===== config.mk =====
export PLATFORM = ihp-sg13g2
export DESIGN_NAME = shift_reg_hex
export DESIGN_NICKNAME = d
export VERILOG_FILES = /design/src/rtl/shift_reg_hex_pkg.sv /design/src/rtl/bit_to_seg.sv /design/src/rtl/shift_reg_hex.sv
export SDC_FILE = /design/constraint.sdc
export NUM_CORES = 1
export LEC_CHECK = 0
export ABC_AREA = 1
export BUFFER_PORTS_ARGS = -buffer_cell sg13g2_buf_2
export CAP_MARGIN = 10
export CELL_PAD_IN_SITES_DETAIL_PLACEMENT = 1
export CELL_PAD_IN_SITES_GLOBAL_PLACEMENT = 2
export CORE_MARGIN = 20
export CORE_UTILIZATION = 22
export CTS_CLUSTER_SIZE = 7
export DETAILED_ROUTE_END_ITERATION = 10
export HOLD_SLACK_MARGIN = 0.03
export PLACE_DENSITY = 0.91
export SETUP_SLACK_MARGIN = 0.05
export SYNTH_ARGS = -nofsm -noshare
export SYNTH_HDL_FRONTEND = slang
export SYNTH_SLANG_ARGS = --single-unit

===== constraint.sdc =====
create_clock -name KEY -period 1.1 [get_ports KEY]
set_input_delay 0.33 -clock KEY [delete_from_list [all_inputs] [get_ports KEY]]
set_output_delay 0.33 -clock KEY [all_outputs]
set_load 0.05 [all_outputs]

===== src/rtl/shift_reg_hex_pkg.sv =====
// Shared definitions for the pushbutton-clocked shift register with hex display.
// Latency: none (constants, types and pure helper functions only).
// Backpressure: not applicable; nothing here holds state.
package shift_reg_hex_pkg;

  // Largest register width the board can display (six seven-segment digits).
  localparam int WIDTH_MAX = 6;

  // Operating mode, taken from SW[8:7].
  typedef enum logic [1:0] {
    MODE_HOLD = 2'b00,
    MODE_LOAD = 2'b01,
    MODE_SHL  = 2'b10,
    MODE_ROL  = 2'b11
  } mode_e;

  // Active-low segment patterns, bit order {g,f,e,d,c,b,a}.
  localparam logic [6:0] SEG_0     = 7'b1000000;
  localparam logic [6:0] SEG_1     = 7'b1111001;
  localparam logic [6:0] SEG_BLANK = 7'b1111111;

  // Shift counter ceiling; the counter sticks here instead of wrapping.
  localparam logic [2:0] CNT_MAX = 3'd7;

  // Saturating increment for the shift counter.
  function automatic logic [2:0] cnt_sat_inc(input logic [2:0] cnt);
    return (cnt == CNT_MAX) ? CNT_MAX : cnt + 3'd1;
  endfunction

endpackage


===== src/rtl/bit_to_seg.sv =====
// Decodes one register bit into an active-low seven-segment '0'/'1' glyph.
// Latency: purely combinational.
// Backpressure: none; the output follows the inputs continuously.
module bit_to_seg
  import shift_reg_hex_pkg::*;
(
  input  logic       bit_val,
  input  logic       shown,
  output logic [6:0] seg
);

  // Blank until the first clock edge after reset, then show the bit value.
  always_comb begin
    seg = SEG_BLANK;
    if (shown) begin
      seg = bit_val ? SEG_1 : SEG_0;
    end
  end

endmodule


===== src/rtl/shift_reg_hex.sv =====
// WIDTH-bit hold/load/shift/rotate register clocked by KEY[0], shown on LEDR and HEX.
// Latency: state updates on the KEY[0] rising edge; outputs are combinational from state.
// Backpressure: none; every rising edge performs exactly one operation.
module shift_reg_hex
  import shift_reg_hex_pkg::*;
#(
  parameter int WIDTH = 6
) (
  input  logic [1:0]         KEY,
  input  logic [9:0]         SW,
  output logic [9:0]         LEDR,
  output logic [7*WIDTH-1:0] HEX
);

  // Refuse to build outside the range the board's LEDs and digits can represent.
  if (WIDTH < 1 || WIDTH > WIDTH_MAX) begin : g_bad_width
    $error("shift_reg_hex: WIDTH must be in 1..6");
  end

  logic clk;
  logic rst_n;
  assign clk   = KEY[0];
  assign rst_n = KEY[1];

  // SW[6:WIDTH] exist on the board but carry no meaning for this register.
  logic sw_unused;
  assign sw_unused = ^SW[6:WIDTH];

  logic [WIDTH-1:0] data_q, data_d;
  logic [2:0]       cnt_q, cnt_d;
  logic             shown_q, shown_d;
  logic             shl_in;

  // Next-state selection by mode; the display un-blanks on any edge, even hold.
  always_comb begin
    data_d  = data_q;
    cnt_d   = cnt_q;
    shown_d = 1'b1;
    // Rotate feeds the MSB back in; shift takes the serial input pin.
    shl_in  = (mode_e'(SW[8:7]) == MODE_ROL) ? data_q[WIDTH-1] : SW[9];
    case (mode_e'(SW[8:7]))
      MODE_HOLD: begin
        data_d = data_q;
        cnt_d  = cnt_q;
      end
      MODE_LOAD: begin
        data_d = SW[WIDTH-1:0];
        cnt_d  = 3'd0;
      end
      MODE_SHL, MODE_ROL: begin
        // Concatenate then truncate so WIDTH=1 needs no special case:
        // the single bit simply becomes shl_in.
        data_d = WIDTH'({data_q, shl_in});
        cnt_d  = cnt_sat_inc(cnt_q);
      end
      default: begin
        data_d = data_q;
        cnt_d  = cnt_q;
      end
    endcase
  end

  // Register state on the pushbutton edge; a held reset overrides every edge.
  always_ff @(posedge clk or negedge rst_n) begin
    if (!rst_n) begin
      data_q  <= '0;
      cnt_q   <= 3'd0;
      shown_q <= 1'b0;
    end else begin
      data_q  <= data_d;
      cnt_q   <= cnt_d;
      shown_q <= shown_d;
    end
  end

  // LED map: serial-out on 9, counter on 8:6, register mirror on the low bits.
  always_comb begin
    LEDR            = '0;
    LEDR[9]         = data_q[WIDTH-1];
    LEDR[8:6]       = cnt_q;
    LEDR[WIDTH-1:0] = data_q;
  end

  // One decoder per digit; digit i shows register bit i.
  for (genvar i = 0; i < WIDTH; i++) begin : g_digit
    bit_to_seg u_bit_to_seg (
      .bit_val (data_q[i]),
      .shown   (shown_q),
      .seg     (HEX[7*i +: 7])
    );
  end

endmodule

Word level (Yosys, flattened, before mapping)
Index checks and enable logic that the tools add are counted.
{"block": "word_totals", "register_bits": 10, "inputBits": 12, "output_inout_bits": 52, "word_cells": 26}
{"block": "classes", "add_sub_neg": 1, "eq_ne": 4, "mux": 16, "reduce_logical": 2}
{"operator": "2-to-1 mux 7 bit", "count": 6}
{"operator": "2-to-1 mux 6 bit", "count": 6}
{"operator": "case mux 6 bit (2 select lines)", "count": 1}
{"operator": "case mux 3 bit (2 select lines)", "count": 1}
{"operator": "equality test 2 bit, second input constant", "count": 2}
{"operator": "adder 3 x 1 -> 3 bit, second input constant", "count": 1}
{"operator": "equality test 3 bit, second input constant", "count": 1}
{"operator": "2-to-1 mux 3 bit", "count": 1}
{"operator": "equality test 2 x 1 -> 1 bit, second input constant", "count": 1}
{"operator": "zero test 2 bit", "count": 1}
{"operator": "OR reduction 2 bit", "count": 1}
{"operator": "2-to-1 mux 1 bit", "count": 1}

Depth between registers and ports, before layout
Gate-level depths: netlist (run 1).
{"block": "logic_depth", "ltp_word": 3, "depth_mapped": 5, "ltp_nobuf": 5}

By module
Synthesis (run 1) repeated with hierarchy kept, for this count alone.
{"block": "unflattened", "hier_cells": 116, "hier_area_um2": 1324.5}
{"module": "shift_reg_hex", "n_inst": 1, "cells_per_inst": 62, "area_per_inst_um2": 921.7, "seq_area_each_um2": 489.9}
{"module": "bit_to_seg", "n_inst": 6, "cells_per_inst": 9, "area_per_inst_um2": 67.1, "seq_area_each_um2": 0.0}

Worst setup path after synthesis (run 1)
OpenSTA, ideal clock, no wires.
{"block": "synth_path", "path_type": "reg2out", "from": "register shown_q", "to": "output HEX[10]", "arrival_time_ns": 0.767, "required_time_ns": 0.770, "slack_ns": 0.003, "stages_incl_launch_ff": 3, "path_buffers": 1, "cell_sequence": "dfrbpq_1 > nand2b_1 > buf_1"}
{"block": "synth_between", "elab_chain_len": 1}
{"item": "start: declaration", "line_no": "shift_reg_hex.sv:31", "rtl": "logic shown_q, shown_d;"}
{"item": "start signal: assignment", "line_no": "shift_reg_hex.sv:72", "rtl": "shown_q <= shown_d;"}
{"item": "2-to-1 mux 7 bit", "line_no": "bit_to_seg.sv:15", "rtl": "if (shown) begin"}
{"item": "end: declaration", "line_no": "shift_reg_hex.sv:12", "rtl": "output logic [7*WIDTH-1:0] HEX"}
Every way passes these cells.

Worst setup path after layout (run 1)
{"block": "layout_path", "from": "register shown_q", "to": "output HEX[21]"}
The elaborated chain is that of the path after synthesis.

==> results, run 1 <==
- Setup slack on the worst reg-to-reg path comes out at 0.53 ns.
- The post-synthesis to final-layout area growth is 37.4%.
- The instance count after placement with tap cells included is 130.
- The first detailed-routing pass ran for 2 iterations.
- Summed over all nets, wire length on Metal4 after detailed routing comes to 71 um.
- In the post-route analysis, the smallest setup slack over all paths is 0.0540 ns.
- The critical path goes through nand2b_1 -> buf_2.
- In this run the critical register-to-register path is captured at cnt_q[1]$_DFFE_PN0N_.
- The maximum frequency from static timing analysis is 956 MHz.
- The worst setup skew after layout is 0.00443 ns.
- The number of buffers added to fix hold violations after cts is 0.
- The die footprint is 13500 um2.
- The share of the Yosys chip area taken by registers is 38.4%.
- The die is 116 um tall.
- The number of unique standard cell types used by synthesis is 13.
- The quantity of I/O buffers inserted on ports is 55.
- Once the floorplan was initialized, standard cells occupied 23.5% of the core.
- The first global-routing pass estimated 5700 um of wire.
- The leakage dissipation is 228 nW.
- The logic depth of the worst register-to-register path is 4.
- After legalization and detailed placement, the total HPWL measured 3320 um.
- The number of max-fanout violations in the final report is 0.
- STA classifies the critical path startpoint as a flop.
- 64 I/O pins were placed.
- The layout cell share with drive strength beyond 1 is 50.0%.
- The number of diodes is 0.
- The final-report setup violation count is 0.
- A synthesized cell averages 11.6 um2.
- Across all layers, the routed design uses 659 vias.
- After global routing the overflow that remains totals 0.
- The maximum fanout along the worst path is 7.
- The final weighted congestion in routability-driven placement is 0.616.
- The end of the critical path is HEX[21].
- The number of global-route vias before repair is 696.
- The total power draw is 1.68 mW.
- The later-pin clock latency in the skew report is 0.17 ns.
- After clock tree synthesis, the clock-pin slew on the worst setup and hold paths is 0.04 ns.
- The minimum clock period after layout is 1.05 ns.
- The synthesized design spends more area on one cell type than any other, namely sg13g2_dfrbpq_1.
- The critical path data required time is 0.77 ns.
- Summed over all layers, the routed wires come to 4030 um.
- The buffers plus inverters on the worst setup path is 1.
- The launch point of the worst path is shown_q$_DFF_PN0_.
- Summed over its instances, the top area cell type makes up 38.4% of the synthesized netlist area.
- The total standard cell area after synthesis is 1280 um2.
- In this run the worst hold path is classified as clk -> async.
- The number of max-cap violations is 0.
- The max-slew violation total from the final report was 0.
- For this run, the post-layout net count is 152.
- The post-detailed-route DRC marker count is 0.
- Entering global routing, the biggest net connects 9 pins.
- After the flow finishes, the layout carries non-filler instances totaling 140.
- The number of fill cells in the layout is 422.
- Yosys attributes the largest share of cell area to sg13g2_dfrbpq_1, sg13g2_buf_1, sg13g2_nand2_1, sg13g2_nand3_1, sg13g2_buf_16.
- The element type at the critical path end is a primary output.
- The number of instances in the synthesized netlist is 110.
- In the global route stage, overall resource usage came out at 4.25%.
- In the layout the commonest cells are sg13g2_buf_2, sg13g2_nand2_1, sg13g2_buf_4.
- The maximum vdd ir drop is 0.00446 V.
- The post-synthesis sequential element count is 10.
- Wire segments on Metal3 add up to 1970 um in the final route.
- In this run the core area contains 19 standard-cell rows.
- The fraction of the core area covered by cells at the end of the flow is 32.2%.
- The worst slew margin relative to its limit is 93.1%.
- The family with the most delay on the worst path is flip-flops.
- Setup repair after global routing could not meet its margin everywhere.
- The worst path uses 95.1% of the clock period.
- The number of antenna violations at the first check in global routing came to 0.
- After detailed routing, the number of vias per cell comes to 4.71.
- After the first detailed-routing iteration, the DRC count stood at 23.
- TritonCTS built the clock tree.
- For this block, wires on Metal2 add up to 1990 um.
- The tap cell instance count is 0.
- The classification of the worst setup path is reg -> out.
- The die is 116 um wide.
- For this run, the number of Yosys warnings is 1.
- The number of gates on the worst path with buffers counted is 2.
- The number of antenna-violating nets in the routed design is 0.
- At the pin with the least slew margin, the transition time is 0.174 ns.
- Power spread over the standard cell area amounts to 955 nW/um2.
- Leaving out fill and tap cells, the most frequent cell in the layout is sg13g2_buf_2.
- The startpoint of the most critical register-to-register path is cnt_q[1]$_DFFE_PN0N_.
- The master of the slowest instance on the critical path is sg13g2_dfrbpq_2.
- The critical path data arrival time is 0.72 ns.
- The largest single stage delay on the critical path is 0.23 ns.
- Timing analysis after detailed placement gives a worst setup slack of 0.134 ns.
- The per-cell routed wire length is 28.8 um.
- The count of endpoints failing hold in the final timing report is 0.
- The area inside the core boundary is 5450 um2.
- The run finished with clean final reports.
cells in the mapped netlist:
library cell,count
sg13g2_buf_1,42
sg13g2_dfrbpq_1,10
sg13g2_nor2_1,3
sg13g2_buf_16,1
sg13g2_nor2_2,2
sg13g2_inv_1,6
sg13g2_tiehi,1
sg13g2_nand2b_1,5
sg13g2_nand2_1,30
sg13g2_nor3_1,1
sg13g2_nand3_1,7
sg13g2_a21oi_1,1
sg13g2_nor2b_1,1
flip-flops by register name (all words and copies together) (netlist names):
signal / count
data_q: 6
cnt_q: 3
shown_q: 1
power breakdown:
group          total (mW)  internal (mW)  switching (mW)
combinational       0.532          0.154           0.379
sequential          0.724          0.691          0.0331
clock               0.419          0.221           0.197
cell type report:
| class | instances | area (um2) | area share (%) |
|---|---|---|---|
| timing repair buffer | 59 | 662 | 37.7 |
| sequential | 10 | 494 | 28.1 |
| multi-input combinational | 50 | 412 | 23.5 |
| clock buffer | 8 | 102 | 5.79 |
| tie | 7 | 50.8 | 2.90 |
| inverter | 6 | 34.5 | 1.96 |
worst register-to-register path: stages, from the launching register on:
cell and delay, ns:
sg13g2_dfrbpq_1 0.24, sg13g2_nor2_1 0.07, sg13g2_nor2_1 0.06, sg13g2_nand2_1 0.06, sg13g2_nand2_1 0.03
how the worst min path moves through the flow:
stage                     slack (ns)  cells after the start   start                    end
after floorplan                  0.1                      0  KEY[1]   cnt_q[0]$_DFFE_PN0N_
after global placement           0.1                      0  KEY[1]   cnt_q[0]$_DFFE_PN0N_
after detailed placement         0.1                      0  KEY[1]   cnt_q[0]$_DFFE_PN0N_
after CTS                       0.11                      2  KEY[1]      shown_q$_DFF_PN0_
after global routing            0.11                      2  KEY[1]  data_q[3]$_DFFE_PN0N_
final                           0.11                      2  KEY[1]      shown_q$_DFF_PN0_
layer usage:
metal / vias up / global-route usage, % / share of wire (%)
Metal3: 11 / 6.43 / 49
Metal4: 0 / 0.175 / 1.8
Metal1: 356 / - / -
Metal5: - / 0 / 0
Metal2: 292 / 11.0 / 49
per-stage QoR:
step                TNS (ns)  hold WS [ns]  instance area (um2)
floorplan                  0        0.0970                 1370
global route        -0.00239         0.114                 1750
detailed placement         0        0.0970                 1490
global placement           0        0.0970                 1490
finish                     0         0.113                 1750
CTS                        0         0.111                 1640
cell families (layout without fill, tap and decap cells):
family	after synthesis	count (layout)	share of synthesized area (%)
other cells	1	7	0.568
buf+inv	49	73	30.0
simple gates	49	49	30.4
flops	10	10	38.4
compound gates	1	1	0.710
timing repair:
action,CTS,global route
gates resized for setup,11,17
setup buffers,0,2
endpoints found under the setup margin,8,28
No activity file was read; power rests on OpenSTA's default activity.
==> run 2, diff against run 1 <==
- CORE_UTILIZATION: 22 -> 20
- PLACE_DENSITY: 0.91 -> 0.84
- clock period: 1.1 -> 1.17 ns (I/O delays scaled with it)
==> results, run 2 (synthesis results as in run 1) <==
- Static timing analysis puts the maximum clock frequency at 950 MHz.
- The overall track demand over capacity in global routing is 3.72%.
- The final-report setup violation count is 0.
- Global routing finished with a remaining overflow of 0.
- Including well taps, the total number of placed cells is 130.
- In this run the power density over the cells is 921 nW/um2.
- The detailed router finished its first iteration with 21 violations.
- Leaving out fill and tap cells, the most frequent cells in the layout are sg13g2_buf_2, sg13g2_nand2_1, sg13g2_buf_4.
- The completed layout was analyzed and its total power is 1.50 mW.
- The worst-case IR drop observed on VDD is 0.00220 V.
- The fraction of power consumed by the clock network is 23.4%.
- For flop-to-flop paths, the worst setup slack is 0.61 ns.
- The worst path needs 1.05 ns of the cycle, external delays included.
- The layout cell share with drive strength beyond 1 is 48.5%.
- The initial utilization of the core area, before any placement, comes to 21.2%.
- The number of max-cap violations is 0.
- In this run the tool buffered the top-level ports with 55 buffer cells.
- Summed over all failing endpoints, the final setup total negative slack is 0 ns.
- The Metal4 layer wire length in the routed design is 11 um.
- The count of endpoints failing hold in the final timing report came to 0.
- The clock-pin slew on the worst setup and hold paths is 0.04 ns.
- The number of max-fanout violations in the final report was 0.
- At the worst endpoint, the arrival time is 0.70 ns.
- Per report_power, the sequential group accounts for 45.5% of the total.
- For this run, the post-layout net count is 150.
- The transition at the pin with the smallest max-transition slack is 0.157 ns.
- Setup repair after global routing left no endpoint under its margin.
- 0 antenna diodes ended up in the layout.
- The most common cell after layout, fill and taps aside is sg13g2_buf_2.
- In this run the static leakage power is 268 nW.
- After detailed routing, the average wire length per cell comes to 27.8 um.
- The worst register-to-register path ends at cnt_q[2]$_DFFE_PN0N_.
- The horizontal die dimension is 120 um.
- The worst setup path is launched from a flop.
- The run finished with clean final reports.
- The later pin in the worst-skew pair is clocked with a latency of 0.16 ns.
- The number of global-route vias before repair is 671.
- The die covers 14400 um2.
- The number of vias after detailed routing is 637.
- The number of detailed-route iterations in the first pass is 3.
- The number of antenna violations at the first check in global routing was 0.
- Once routing completed, OpenROAD measured the worst setup slack at 0.118 ns.
- The area inside the core boundary is 6020 um2.
- The internal power of the cells totals 0.957 mW.
- The floorplan has 20 rows.
- The largest registers in the layout are data_q: 6 flops, cnt_q: 3 flops, shown_q: 1 flops.
- The worst slew margin relative to its limit is 93.8%.
- The maximum fanout along the worst path is 8.
- In the routed design, unresolved DRC markers number 0.
- The worst register-to-register path has a depth of 2.
- The startpoint of the most critical register-to-register path is cnt_q[0]$_DFFE_PN0N_.
- The largest register by flop count is data_q.
- The final worst hold slack is 0.116 ns.
- The number of top-level pins is 64.
- Wire segments on Metal3 add up to 1880 um in the final route.
- The max-slew violation total from the final report is 0.
- The share of the clock period used by the worst path is 89.9%.
- The first global-routing pass estimated 5260 um of wire.
- Entering global routing, the biggest net connects 9 pins.
- In this run switching power makes up 36.1% of total power.
- Measured along the y axis, the die boundary spans 120 um.
- The share of total power in combinational logic is 31.2%.
- The number of antenna-violating nets in the routed design is 0.
- The fraction of the core area covered by cells at the end of the flow is 27.0%.
- The HPWL reported at the end of detailed placement is 3270 um.
- The total routed wirelength is 3790 um.
- For this block, wires on Metal2 add up to 1900 um.
- The critical path data required time is 0.82 ns.
- For this design the total switching power over the nets is 0.541 mW.
- The average vias per placed instance is 4.68.
- The number of fill cells in the layout is 481.
- In this run the cell area measured after placement is 1480 um2.
- The worst slack at placement is 0.128 ns.
- TritonCTS built the clock tree.
- The element type at the critical path end is a primary output.
- The flip-flop count of the largest register after layout is 6.
- The worst setup path is of the reg -> out kind.
- The finished layout holds 136 standard cells, fillers aside.
- Tap insertion was completed with 0 tapcells.
- After routing the design area is 1630 um2.
- From synthesis to final layout, the design area changed by 27.3%.
- The path class of the tightest hold or removal check is clk -> async.
- The worst setup skew after layout is 0.000658 ns.
- The congestion estimate from routability-driven global placement came to 0.528.
[run 2: cell count changes in the layout (fill, tap and decap cells not counted), sizes merged]
| cell | delta |
|---|---|
| buf | -4 |
[run 2: cell type report]
type	instances	area (um2)	share of cell area (%)
flip-flops and latches	10	492	30.2
repair buffers	57	564	34.7
clock buffers	6	87.1	5.36
tie cells	7	50.8	3.13
multi-input cells	50	397	24.4
inverters	6	34.5	2.12
[run 2: worst max-delay path by stage]
stage	startpoint	endpoint	slack (ns)	cells after the start
6_report	shown_q$_DFF_PN0_	HEX[9]	0.12	3
5_1_grt	data_q[5]$_DFFE_PN0N_	HEX[39]	0.07	2
4_1_cts	shown_q$_DFF_PN0_	HEX[9]	0.10	3
3_5_place_dp	shown_q$_DFF_PN0_	HEX[9]	0.13	3
3_3_place_gp	shown_q$_DFF_PN0_	HEX[15]	0.18	3
2_1_floorplan	shown_q$_DFF_PN0_	HEX[10]	0.05	2
[run 2: worst max-delay path: stages (launching register included)]
cell             delay (ns)
sg13g2_dfrbpq_2        0.22
sg13g2_inv_2           0.06
sg13g2_buf_4           0.12
sg13g2_buf_4           0.13
[run 2: metal layers]
layer   global-route usage, %  part of all wire, %  vias up
Metal1                      -                    -      347
Metal2                   8.88                   50      286
Metal3                   6.33                   50        4
Metal4                      0                 0.29        0
Metal5                      0                    0        -
[run 2: repair_timing]
action / 4_1_cts / 5_1_grt
setup buffers: 0 / 0
gates resized for setup: 12 / 0
hold buffers: 0 / 0
hold endpoints to repair: 0 / 0
endpoints found under the setup margin: 9 / 0
[run 2: power groups by stage]
stage          Sequential [mW]  Combinational, mW  Clock (mW)
3_5_place_dp             0.689              0.465           0
2_1_floorplan            0.703              0.348           0
5_1_grt                  0.688              0.490       0.382
3_3_place_gp             0.684              0.458           0
6_report                 0.681              0.467       0.350
4_1_cts                  0.684              0.474       0.354
==> run 3, diff against run 2 <==
==> constraint.sdc (replaced) <==
create_clock -name KEY -period 1.17 [get_ports KEY]
set_input_delay 0 -clock KEY [delete_from_list [all_inputs] [get_ports KEY]]
set_output_delay 0 -clock KEY [all_outputs]
set_load 0.05 [all_outputs]
==> results, run 3 (synthesis results as in run 1) <==
- The number of diodes is 0.
- The max-slew violation total from the final report was 0.
- The worst setup skew after layout is 0.00103 ns.
- The number of antenna violations at the first check in global routing came to 0.
- The startpoint of the most critical register-to-register path is cnt_q[1]$_DFFE_PN0N_.
- The global route total overflow is 0.
- The overall track demand over capacity in global routing is 3.77%.
- For hold timing, the worst endpoint is data_q[1]$_DFFE_PN0N_.
- The buffers plus inverters on the worst setup path is 3.
- Clock-pin slew was measured on the worst setup and hold paths at 0.04 ns.
- Broken down by cell family, the worst path's largest delay share belongs to buffers and inverters.
- Across all register-to-register paths, the minimum setup slack is 0.59 ns.
- In this run the remaining antenna-violating nets after routing total 0.
- The kind of start point of the critical path is a flop.
- The number of vias after detailed routing is 631.
- The floorplan step defined a die boundary enclosing 14400 um2.
- The master of the slowest instance on the critical path is sg13g2_dfrbpq_1.
- The largest registers in the layout are data_q: 6 flops, cnt_q: 3 flops, shown_q: 1 flops.
- In the layout the commonest cells are sg13g2_buf_2, sg13g2_nand2_1, sg13g2_dfrbpq_1.
- Traced cell by cell, the critical path runs through inv_1 -> buf_1 -> buf_2.
- The launch instance of the worst min-delay path is SW[1].
- Measured along the x axis, the die boundary spans 120 um.
- The global-route Metal4 utilization is 0%.
- The element type at the critical path end is a primary output.
- The destination of the worst register-to-register timing path is cnt_q[1]$_DFFE_PN0N_.
- After legalization and detailed placement, the total HPWL measured 3330 um.
- The number of global-route vias before repair is 686.
- Cells fill 26.9% of the core in the end.
- The area of combinational cells with multiple inputs is 397 um2.
- Global routing consumed, on the Metal2 layer, 9.52% of the routing resources.
- Counting the fill cells in the layout gives 485.
- In this run the worst path has a maximum fanout of 8.
- The number of max-cap violations is 0.
- After detailed routing, the average wire length per cell comes to 27.9 um.
- The final-report setup violation count is 0.
- The region available for standard cell placement spans 6020 um2.
- The number of max-fanout violations in the final report is 0.
- The quantity of I/O buffers inserted on ports is 55.
- The power density relative to cell area is 928 nW/um2.
- The global-route layer with the greatest usage is Metal2.
- The leakage dissipation is 269 nW.
- The first global-routing pass estimated 5420 um of wire.
- Across the placement rows, the number of tap cells is 0.
- 64 I/O pins were placed.
- Setup slack on the critical path of the routed design comes to 0.301 ns.
- Before antenna repair, the detailed router went through 4 iterations.
- The post-detailed-route DRC marker count is 0.
- The maximum frequency from static timing analysis is 1150 MHz.
- By startpoint and endpoint, the worst setup path is classified as reg -> out.
- The number of rows in the core area is 20.
- The worst hold path class is in -> reg.
- In the global route stage, Metal3 resource usage came out at 6.00%.
- The clock tree from TritonCTS is done.
- The flow ran to the end, and the final reports show no timing, DRC or antenna violations.
- For the pin with the worst max-slew slack, the measured transition is 0.161 ns.
- The cell area after placement is 1480 um2.
- The maximum vdd ir drop is 0.00433 V.
- The library cell used most frequently in the layout, excluding fill and tap cells, is sg13g2_buf_2.
- Cells with a size suffix above 1 make up 45.3% of the layout.
- The final layout contains routed wiring with a total length of 3880 um.
- The die is 120 um tall.
- The average vias per placed instance is 4.54.
- The worst path uses 74.2% of the clock period.
- The largest register by flop count is data_q.
- For this run, the slowest stage of the critical path takes 0.24 ns.
- The largest net degree at the start of global routing is 9.
- The critical path data required time is 1.17 ns.
- Setup repair after global routing left no endpoint under its margin.
- The worst slew margin relative to its limit is 93.6%.
- The number of nets in the finished design is 153.
- The worst register-to-register path has a depth of 4.
- Before CTS, the worst setup slack after placement is 0.459 ns.
- The final weighted congestion in routability-driven placement is 0.528.
- Counting I/O delays and the setup requirement, the final critical path takes 0.869 ns.
- The critical path data arrival time is 0.87 ns.
- The worst hold path cell count is 3.
- The number of resized instances in the post-cts repair step is 0.
- Summed over all failing endpoints, the final setup total negative slack is 0 ns.
- The count of endpoints failing hold in the final timing report is 0.
- The flip-flop count of the largest register after layout is 6.
- The final cell area excluding filler cells is 1620 um2.
- In the final layout, flip-flops and latches occupy 490 um2.
- The total power draw is 1.50 mW.
- Compared with the post-synthesis result, the final layout area differs by 26.8%.
- The initial utilization of the core area, before any placement, comes to 21.2%.
- The detailed router's first-iteration violation count is 24.
- The later-pin clock latency in the skew report is 0.16 ns.
-- run 3: final cells by class --
type,instances,share of cell area (%)
Inverter,6,2.02
Clock buffer,6,5.38
Tie cell,7,3.14
Multi-Input combinational cell,50,24.5
Sequential cell,10,30.2
Timing Repair Buffer,60,34.7
-- run 3: worst max-delay path by stage --
stage | from | end | cells after the start
after CTS | shown_q$_DFF_PN0_ | HEX[15] | 3
final | shown_q$_DFF_PN0_ | HEX[30] | 3
after global routing | shown_q$_DFF_PN0_ | HEX[9] | 3
after floorplan | shown_q$_DFF_PN0_ | HEX[10] | 2
after detailed placement | shown_q$_DFF_PN0_ | HEX[15] | 3
after global placement | shown_q$_DFF_PN0_ | HEX[15] | 3
-- run 3: where the power goes --
group          internal (mW)  switching, mW  total, mW
clock network          0.189          0.168      0.357
registers              0.647         0.0314      0.679
logic                  0.117          0.351      0.468
-- run 3: what timing repair did --
item	CTS	global route
hold buffers	3	0
endpoints found under the setup margin	0	0
endpoints found under the hold margin	3	0
setup buffers	0	0
-- run 3: metrics by stage --
step | instances | hold WS, ns
finish | 139 | 0.0311
global route | 139 | 0.0382
CTS | 139 | 0.0318
detailed placement | 130 | 0.0970
global placement | 130 | 0.0970
floorplan | 116 | 0.0970
-- run 3: tightest hold or removal path: stages --
cell	delay, ns
sg13g2_buf_2	0.06
sg13g2_nand2_1	0.04
sg13g2_nand3_1	0.06
-- run 3: routing by layer --
layer | wire length, um | vias to the layer above | part of all wire (%)
Metal1 | - | 352 | -
Metal2 | 2030 | 279 | 52
Metal3 | 1850 | 0 | 48
Metal4 | 0 | 0 | 0
Metal5 | 0 | - | 0
